`config.mk`:
```
export PLATFORM = ihp-sg13g2
export DESIGN_NAME = tnn_cls_arbiter
export DESIGN_NICKNAME = d
export VERILOG_FILES = /design/src/rtl/tnn_ctrl_pkg.sv /design/src/rtl/rr_arbiter.sv /design/src/rtl/tnn_cls_arbiter.sv
export SDC_FILE = /design/constraint.sdc
export NUM_CORES = 1
export LEC_CHECK = 0
export BUFFER_PORTS_ARGS = -buffer_cell sg13g2_buf_4
export CORE_MARGIN = 30
export CORE_UTILIZATION = 54
export CTS_CLUSTER_SIZE = 7
export DETAILED_ROUTE_END_ITERATION = 6
export GPL_TIMING_DRIVEN = 0
export PLACE_DENSITY_LB_ADDON = 0.1
export SETUP_SLACK_MARGIN = 0.05
export SYNTH_ARGS = -nofsm -noshare
export SYNTH_HDL_FRONTEND = slang
export SYNTH_HIERARCHICAL = 1
export SYNTH_SLANG_ARGS = --single-unit
```
`constraint.sdc`:
```
create_clock -name clk -period 1.9 [get_ports clk]
set_input_delay 0.285 -clock clk [delete_from_list [all_inputs] [get_ports clk]]
set_output_delay 0.285 -clock clk [all_outputs]
set_load 0.01 [all_outputs]
```
`src/rtl/tnn_ctrl_pkg.sv`:
```
// Shared types and constants for the TNN classifier control blocks.
package tnn_ctrl_pkg;

  // Packed feature vector: five 2-bit features {e,d,c,b,a}, a in the LSBs.
  localparam int unsigned FEAT_W_DEF = 10;
  localparam int unsigned FEAT_BITS  = 2;
  localparam int unsigned NUM_FEAT   = 5;

  // LSB position of each feature inside the packed vector.
  localparam int unsigned FEAT_A_LSB = 0;
  localparam int unsigned FEAT_B_LSB = 2;
  localparam int unsigned FEAT_C_LSB = 4;
  localparam int unsigned FEAT_D_LSB = 6;
  localparam int unsigned FEAT_E_LSB = 8;

  typedef enum logic [1:0] {
    StIdle = 2'd0,
    StEval = 2'd1,
    StResp = 2'd2
  } tnn_state_e;

endpackage

```
`src/rtl/rr_arbiter.sv`:
```
// Combinational round-robin arbiter: first asserted request at or above ptr, wrapping.
module rr_arbiter #(
  parameter int unsigned NREQ  = 4,
  parameter int unsigned TAG_W = 2
) (
  input  logic [NREQ-1:0]  req,
  input  logic [TAG_W-1:0] ptr,
  output logic [NREQ-1:0]  gnt,
  output logic [TAG_W-1:0] gnt_idx,
  output logic             gnt_any
);

  // Scan NREQ positions starting at ptr; the first hit wins.
  always_comb begin
    int unsigned idx;
    idx     = 0;
    gnt     = '0;
    gnt_idx = '0;
    gnt_any = 1'b0;
    for (int unsigned k = 0; k < NREQ; k++) begin
      idx = (32'(ptr) + k) % NREQ;
      if (!gnt_any && req[idx]) begin
        gnt[idx] = 1'b1;
        gnt_idx  = TAG_W'(idx);
        gnt_any  = 1'b1;
      end
    end
  end

endmodule

```
`src/rtl/tnn_cls_arbiter.sv`:
```
// Round-robin sharing of one combinational TNN classifier core, with result
// return and saturating classification statistics.
module tnn_cls_arbiter
  import tnn_ctrl_pkg::*;
#(
  parameter int unsigned NREQ   = 4,
  parameter int unsigned TAG_W  = 2,
  parameter int unsigned FEAT_W = FEAT_W_DEF,
  parameter int unsigned CNT_W  = 16
) (
  input  logic                   clk,
  input  logic                   rst_n,
  input  logic [NREQ-1:0]        req_valid,
  output logic [NREQ-1:0]        req_ready,
  input  logic [NREQ*FEAT_W-1:0] req_data,
  input  logic [NREQ-1:0]        req_label,
  output logic [FEAT_W-1:0]      core_in,
  input  logic                   core_out,
  output logic                   rsp_valid,
  input  logic                   rsp_ready,
  output logic [TAG_W-1:0]       rsp_tag,
  output logic                   rsp_class,
  output logic                   rsp_match,
  input  logic                   stat_clr,
  output logic [CNT_W-1:0]       cnt_total,
  output logic [CNT_W-1:0]       cnt_pos,
  output logic [CNT_W-1:0]       cnt_err
);

  tnn_state_e        state_q, state_d;
  logic [TAG_W-1:0]  rr_ptr_q;
  logic [FEAT_W-1:0] core_in_q;
  logic [TAG_W-1:0]  tag_q;
  logic              label_q;
  logic              class_q;
  logic              match_q;
  logic [CNT_W-1:0]  total_q, pos_q, err_q;

  logic [NREQ-1:0]   gnt;
  logic [TAG_W-1:0]  gnt_idx;
  logic              gnt_any;
  logic              req_hs;
  logic              rsp_hs;

  localparam logic [CNT_W-1:0] CntMax = '1;

  rr_arbiter #(
    .NREQ  (NREQ),
    .TAG_W (TAG_W)
  ) u_rr_arbiter (
    .req     (req_valid),
    .ptr     (rr_ptr_q),
    .gnt     (gnt),
    .gnt_idx (gnt_idx),
    .gnt_any (gnt_any)
  );

  assign req_hs = (state_q == StIdle) && gnt_any && rst_n;
  assign rsp_hs = (state_q == StResp) && rsp_ready;

  // State register.
  always_ff @(posedge clk or negedge rst_n) begin
    if (!rst_n) state_q <= StIdle;
    else        state_q <= state_d;
  end

  // Next-state logic.
  always_comb begin
    state_d = state_q;
    unique case (state_q)
      StIdle:  if (req_hs) state_d = StEval;
      StEval:  state_d = StResp;
      StResp:  if (rsp_ready) state_d = StIdle;
      default: state_d = StIdle;
    endcase
  end

  // FSM outputs; req_ready is forced low while reset is held.
  always_comb begin
    req_ready = '0;
    rsp_valid = 1'b0;
    if (state_q == StIdle && rst_n) req_ready = gnt;
    if (state_q == StResp)          rsp_valid = 1'b1;
  end

  // Sample capture, result capture and round-robin pointer update.
  always_ff @(posedge clk or negedge rst_n) begin
    if (!rst_n) begin
      core_in_q <= '0;
      tag_q     <= '0;
      label_q   <= 1'b0;
      class_q   <= 1'b0;
      match_q   <= 1'b0;
      rr_ptr_q  <= '0;
    end else begin
      if (req_hs) begin
        core_in_q <= req_data[gnt_idx*FEAT_W +: FEAT_W];
        tag_q     <= gnt_idx;
        label_q   <= req_label[gnt_idx];
      end
      if (state_q == StEval) begin
        class_q <= core_out;
        match_q <= (core_out == label_q);
      end
      // Served requester drops to lowest priority.
      if (rsp_hs) begin
        rr_ptr_q <= (tag_q == TAG_W'(NREQ - 1)) ? '0 : tag_q + 1'b1;
      end
    end
  end

  // Saturating statistics; clear has priority over a coincident response.
  always_ff @(posedge clk or negedge rst_n) begin
    if (!rst_n) begin
      total_q <= '0;
      pos_q   <= '0;
      err_q   <= '0;
    end else if (stat_clr) begin
      total_q <= '0;
      pos_q   <= '0;
      err_q   <= '0;
    end else if (rsp_hs) begin
      if (total_q != CntMax)            total_q <= total_q + 1'b1;
      if (class_q && pos_q != CntMax)   pos_q   <= pos_q + 1'b1;
      if (!match_q && err_q != CntMax)  err_q   <= err_q + 1'b1;
    end
  end

  assign core_in   = core_in_q;
  assign rsp_tag   = tag_q;
  assign rsp_class = class_q;
  assign rsp_match = match_q;
  assign cnt_total = total_q;
  assign cnt_pos   = pos_q;
  assign cnt_err   = err_q;

endmodule

```
==> run_results.csv, run 1 <==
group,metric,value,unit
routing,wl_metal4,446,um
sta,finalCritPeriodShare,90.3,%
setup_path,crit_required,2110,ps
routing,dr_wl_metal3,8.38,mm
yosys,synth-seq-cells,67,
setup_path,worstRegToRegCells,10,
routing,metal2Wirelength,9.54,mm
job,cap_violations,0,
clocking,clk_pin_slew_worst_paths,30,ps
sta,relSlewSlack,87.4,%
placement,portBuffers,118,
pwr,pwr_density_cell,461,nW/um2
sta,clock-skew-final,8.87,ps
sta,tns,0,ps
finish,syn_to_final_growth,32.8,%
floorplan,n_tap_cell,0,
global_route,grt_pass1_vias,3865,
setup_path,crit_fanout,8,
setup_path,critPathMaxStageDelay,260,ps
routing,vias,3757,
setup_path,rr_endpoint,"core_in[7]$_DFFE_PN0P_",
setup_path,cpLargestDelayFamily,"buffers and inverters",
setup_path,r2r-start,"rr_ptr_q[1]$_DFFE_PN0P_",
global_route,grt_pass1_wl,27.7,mm
sta,timing.final.crit_period,1720,ps
sta,drv_fanout,1,
setup_path,path_cells,"buf_8 -> buf_1 -> nand2b_1 -> o21ai_1 -> a221oi_1 -> buf_1 -> buf_2 -> buf_4 -> mux4_1 -> mux2_1",
setup_path,cp-start-kind,"register",
worst_hold_path,worstHoldPathCells,2,
finish,drive_above_1_share,26.2,%
pwr,ir_worst_vdd,0.00883,V
routing,wl,18.4,mm
yosys,ys.flop_type,"dfrbpq_1",
yosys,synth_cells,429,
routing,route.detailed.drc,0,
sta,slew_viol_final,0,
yosys,yosys_warnings,4,
yosys,synth.distinct_cells,33,
pwr,p_leak,290,nW
setup_path,rrSetupSlack,180,ps
yosys,synth_area,7290,um2
floorplan,fp.dieW,176,um
setup_path,path_common_cell,"buf_1",
sta,hold_violations,0,
sta,setup_viol,0,
floorplan,core_area,13100,um2
worst_hold_path,whs_endpoint,"rsp_class$_DFFE_PN0P_",
placement,gp_congestion,0.590,
setup_path,worst-setup-path-type,"register to register",
global_route,grt_max_degree,17,
clocking,cts_buffer_depth,2,
global_route,antenna_found_initial,0,
finish,stdcell_count,606,
setup_path,crit_buf_inv,5,
yosys,synth_nets,482,
finish,antenna_cells,0,
status,violations,"max-fanout violations",
finish,fin_nets,648,
worst_hold_path,min_from,"core_out",
yosys,ys_seq_area_share,45.0,%
floorplan,die_y,176,um
clocking,cts-buffers-inserted,17,
global_route,grt_use_total,8.00,%
floorplan,start_util,55.6,%
routing,ant_nets,0,
routing,drt_first_pass_iters,4,
clocking,insertion_delay,340,ps
floorplan,io_pins,120,
placement,placed_cells,576,
global_route,gr-total-overflow,0,
yosys,syn-mean-instance-area,17.0,um2
clocking,tritoncts,"done",
setup_path,slowest_stage,"mux4_1",
routing,drt_iter0_markers,262,
sta,rsz0062_at_grt,"false",
floorplan,row_count,30,
setup_path,end_kind,"register",
clocking,htree_levels,4,
placement,hpwl,14.9,mm
floorplan,die-area,31000,um2
status,outcome,"complete, but fails checks",
setup_path,cp.depth,10,
clocking,cts_sinks,67,
routing,wire_per_inst,30.3,um
worst_hold_path,hp-class,"primary input to register",
routing,highest_layer,"Metal4",
sta,fmax,583,MHz
routing,via_per_inst,6.20,
clocking,cts-root-buf,"buf_4",
setup_path,crit_arrival,1930,ps
sta,worst_pin_slew,316,ps
==> per-stage QoR <==
step / setup WS [ps] / area [um2] / utilization, % / power (mW) / hold slack [ps]
finish: 184 / 9680 / 73.8 / 4.46 / 152
global route: 83.6 / 9680 / 73.8 / 4.62 / 129
CTS: 123 / 9680 / 73.8 / 4.49 / 141
detailed placement: -165 / 9210 / 70.2 / 3.41 / 303
global placement: 64.0 / 9000 / 68.6 / 3.34 / 293
floorplan: 481 / 7290 / - / 2.92 / 282
==> power breakdown <==
group	internal, mW	total (mW)	switching, mW
Clock	0.654	1.08	0.421
Combinational	0.645	1.10	0.455
Sequential	2.19	2.28	0.0895
Total	3.49	4.46	0.965
==> layout make-up <==
cell class	count	area [um2]
buffer	27	287
clock buffer	17	392
clock inverter	13	70.8
fill	579	3430
inverter	36	200
multi-input combinational	299	3520
sequential	67	3280
timing repair buffer	147	1930
==> sequential cells by signal, summed over array words and instances, names as in the netlist <==
| name | flops |
|---|---|
| cnt_err | 16 |
| cnt_pos | 16 |
| cnt_total | 16 |
| core_in | 10 |
| label_q | 1 |
| rr_ptr_q | 2 |
| rsp_class | 1 |
| rsp_match | 1 |
| rsp_tag | 2 |
| state_q | 2 |
==> logic make-up (layout without fill, tap and decap cells) <==
kind of cell | after synthesis | count (layout) | share of synthesized area (%)
compound gates | 61 | 61 | 8.39
xor+xnor | 2 | 2 | 0.398
buf+inv | 63 | 240 | 6.67
flops | 67 | 67 | 45.0
mux | 47 | 47 | 14.7
simple gates | 189 | 189 | 24.8
==> worst max-delay path by stage <==
stage / start / endpoint
global placement: rst_n / core_in[8]$_DFFE_PN0P_
global route: rst_n / core_in[5]$_DFFE_PN0P_
detailed placement: rst_n / core_in[5]$_DFFE_PN0P_
finish: rr_ptr_q[1]$_DFFE_PN0P_ / core_in[7]$_DFFE_PN0P_
floorplan: req_valid[1] / core_in[2]$_DFFE_PN0P_
CTS: rr_ptr_q[1]$_DFFE_PN0P_ / core_in[7]$_DFFE_PN0P_
==> metal layers <==
metal	track usage (%)	vias to the layer above
Metal1	-	1936
Metal2	20.0	1706
Metal3	12.7	115
Metal4	0.0719	0
Metal5	0	-
==> cell usage after synthesis, types with 2 or more instances <==
| library cell | instances | area (um2) |
|---|---|---|
| nand2b_1 | 5 | 45.4 |
| inv_2 | 2 | 14.5 |
| buf_2 | 7 | 63.5 |
| and4_1 | 5 | 72.6 |
| mux2_1 | 36 | 653 |
| nor2b_1 | 19 | 172 |
| nand2_1 | 18 | 131 |
| a21oi_1 | 36 | 327 |
| and3_1 | 2 | 25.4 |
| nand3_1 | 16 | 145 |
| buf_4 | 4 | 58.1 |
| a221oi_1 | 8 | 116 |
| nor4_1 | 13 | 142 |
| and2_1 | 6 | 54.4 |
| dfrbpq_1 | 67 | 3280 |
| mux4_1 | 11 | 419 |
| or2_1 | 6 | 54.4 |
| or3_1 | 7 | 88.9 |
| a21o_1 | 4 | 50.8 |
| nor3_2 | 3 | 49.0 |
| or4_1 | 7 | 102 |
| o21ai_1 | 13 | 118 |
| nor4_2 | 3 | 65.3 |
| buf_8 | 3 | 70.8 |
| buf_1 | 13 | 94.3 |
| nand4_1 | 10 | 109 |
| nor2_1 | 45 | 327 |
| inv_1 | 34 | 185 |
| nand3b_1 | 2 | 25.4 |
| nor3_1 | 21 | 191 |
==> cells in the final DEF, fill, tap and decap left out, types with 7 or more instances in the layout <==
cell type	synthesis	routed
buf_4	4	124
nor2_1	45	45
mux4_1	11	11
mux2_1	36	36
a21oi_1	36	36
o21ai_1	13	13
dfrbpq_1	67	67
nand3_1	16	16
buf_8	3	19
buf_1	13	41
or4_1	7	7
nand4_1	10	10
nor2b_1	19	19
nand2_1	18	18
inv_1	34	47
buf_2	7	7
or3_1	7	7
nor4_1	13	13
nor3_1	21	21
a221oi_1	8	8
==> what timing repair did <==
action / in CTS / in global routing
hold buffers: 0 / 0
endpoints found under the setup margin: 7 / 1
setup buffers: 0 / 0
resized for setup: 1 / 1
gates cloned: 0 / 0
(Power assumes the default switching activity.)
==> run 2, diff against run 1 <==
Settings changed: ABC_AREA from default to 1.
==> run_results.csv, run 2 <==
group,metric,value,unit
setup_path,path_common_cell,"buf_1",
setup_path,crit_required,2110,ps
sta,worst_slack,20.0,ps
clocking,cts_buffer_depth,2,
placement,placed_area,9950,um2
sta,clock-skew-final,5.40,ps
routing,drt_iter0_markers,312,
yosys,yosys_warnings,4,
placement,placed_cells,748,
global_route,use_metal2,21.5,%
pwr,ir_worst_vdd,0.0125,V
routing,vias,4882,
sta,whs,151,ps
placement,hpwl,16.7,mm
sta,tns,0,ps
yosys,synth_area,7970,um2
floorplan,fp.dieW,182,um
placement,place_ws,-396,ps
pwr,p_total,6.14,mW
finish,most-common-layout-cells,"buf_4, nand2_1, buf_1, inv_1, nand3_1",
yosys,syn-mean-instance-area,13.4,um2
floorplan,row_count,32,
yosys,synth_nets,647,
global_route,grt_pass1_vias,4791,
setup_path,slowest_stage,"dfrbpq_2",
yosys,synth_top_area_share,41.2,%
setup_path,crit_buf_inv,5,
finish,fin_nets,882,
clocking,insertion_delay,330,ps
routing,wl,22.0,mm
routing,wire_per_inst,26.2,um
status,outcome,"complete, but fails checks",
worst_hold_path,min_from,"core_out",
finish,syn_to_final_growth,41.4,%
clocking,clk_pin_slew_worst_paths,30,ps
sta,fmax,532,MHz
worst_hold_path,hp-class,"primary input to register",
sta,drv_fanout,1,
yosys,yosysTopAreaCell,"dfrbpq_1",
setup_path,cp.depth,19,
sta,setup_viol,0,
setup_path,crit_arrival,2090,ps
clocking,tritoncts,"done",
job,cap_violations,0,
yosys,ys_seq_area_share,41.2,%
finish,layout_commonest_cell,"buf_4",
setup_path,crit_start,"cnt_err[1]$_DFFE_PN0P_",
floorplan,n_tap_cell,0,
yosys,synth.distinct_cells,28,
yosys,synth-seq-cells,67,
yosys,synth_cells,594,
sta,slew_viol_final,0,
clocking,hold_buffers,0,
finish,antenna_cells,0,
pwr,pwr_density_cell,545,nW/um2
finish,fin_area,11300,um2
setup_path,r2r-start,"cnt_err[1]$_DFFE_PN0P_",
sta,finalCritPeriodShare,98.9,%
setup_path,critPathMaxStageDelay,210,ps
global_route,grt_max_degree,17,
setup_path,cpLargestDelayFamily,"simple AND/OR/NAND/NOR gates",
finish,drive_above_1_share,30.5,%
global_route,grt_use_total,8.64,%
sta,hold_violations,0,
global_route,gr-total-overflow,0,
setup_path,crit_fanout,4,
finish,fin_util,77.0,%
clocking,htree_levels,4,
floorplan,start_util,54.5,%
routing,route.detailed.drc,0,
floorplan,die_y,182,um
yosys,ys.flop_type,"dfrbpq_1",
finish,stdcell_count,840,
global_route,gr-usage-metal3,13.6,%
routing,drt_first_pass_iters,4,
setup_path,worstRegToRegCells,19,
sta,worst_pin_slew,363,ps
clocking,cts-buffers-inserted,17,
yosys,ys_top_cells_by_area,"dfrbpq_1, nand2_1, nand3_1, nor2_1, o21ai_1",
clocking,cts-root-buf,"buf_4",
pwr,p_leak,307,nW
setup_path,cp-start-kind,"register",
setup_path,worst-setup-path-type,"register to register",
status,violations,"max-fanout violations",
sta,relSlewSlack,85.5,%
floorplan,io_pins,120,
floorplan,die-area,32900,um2
sta,rsz0062_at_grt,"true",
placement,gp_congestion,0.601,
global_route,grt.busiest_layer,"Metal2",
routing,via_per_inst,5.81,
placement,portBuffers,118,
setup_path,end_kind,"register",
clocking,cts_sinks,67,
sta,timing.final.crit_period,1880,ps
global_route,antenna_found_initial,0,
global_route,grt_pass1_wl,32.9,mm
setup_path,path_cells,"nand2_2 -> nor2_2 -> nand2_2 -> nor2b_2 -> nand2_2 -> nor2b_2 -> nand2_2 -> nor2b_2 -> nand3_1 -> nor3_2 -> nand3_1 -> buf_1 -> buf_1 -> buf_1 -> buf_1 -> buf_1 -> nand3_1 -> nand2_1 -> nor2_2",
worst_hold_path,worstHoldPathCells,2,
yosys,yosysMostFrequentCell,"nand2_1",
routing,ant_nets,0,
floorplan,core_area,14600,um2
global_route,grtUsagemetal4,0.333,%
yosys,synth_common_cells,"nand2_1, dfrbpq_1, nand3_1, inv_1, nor2_1",
-- run 2: cell count changes in the layout (fill, tap and decap cells not counted), sizes merged, moves of 17 or more --
cell / delta
nand2: +122
buf: +70
nand3: +49
inv: +30
o21ai: +28
mux2: -24
nor2: +17
-- run 2: cell families after synthesis --
family / Yosys count / synth area share [%]
simple gates: 343 / 37.2
buf+inv: 94 / 9.51
compound gates: 71 / 8.08
flops: 67 / 41.2
mux: 12 / 2.73
xor+xnor: 7 / 1.27
-- run 2: area by class of cell --
class / instances / area, um2
Buffer: 27 / 417
Clock buffer: 17 / 392
Clock inverter: 13 / 70.8
Fill cell: 631 / 3360
Inverter: 66 / 379
Multi-Input combinational cell: 433 / 4010
Sequential cell: 67 / 3300
Timing Repair Buffer: 217 / 2700
-- run 2: power by group --
group | switching (mW) | total (mW) | internal [mW]
clock network | 0.415 | 1.07 | 0.654
registers | 0.114 | 2.35 | 2.24
logic | 1.36 | 2.72 | 1.36
-- run 2: path summary, 6_finish.rpt --
check | endpoint | slack [ps]
worst max-delay path | cnt_err[11]$_DFFE_PN0P_ | 20
worst min-delay path | rsp_class$_DFFE_PN0P_ | 150
worst max register to register | cnt_err[11]$_DFFE_PN0P_ | 20
worst min register to register | state_q[1]$_DFFE_PN0P_ | 300
max in group asynchronous | cnt_err[4]$_DFFE_PN0P_ | 1020
min in group asynchronous | cnt_pos[15]$_DFFE_PN0P_ | 270
-- run 2: routing by layer --
metal	part of all wire, %	up-vias	wire length, um
Metal3	44	213	9590
Metal2	51	2197	11200
Metal5	0	-	0
Metal4	5.7	0	1250
Metal1	-	2472	-
-- run 2: what timing repair did --
action / in CTS / in global routing
setup buffers: 35 / 31
endpoints found under the setup margin: 57 / 50
resized for setup: 45 / 43
pin swaps: 17 / 29
-- run 2: worst reg2reg max path, stage by stage, from the launching register on --
cell      delay, ps
dfrbpq_2        210
nand2_2          80
nor2_2          100
nand2_2          70
nor2b_2          90
nand2_2          70
nor2b_2          80
nand2_2          70
nor2b_2          80
nand3_1         130
nor3_2          100
nand3_1         120
buf_1           100
buf_1            80
buf_1            70
buf_1            70
buf_1            70
nand3_1          40
nand2_1          70
nor2_2           60
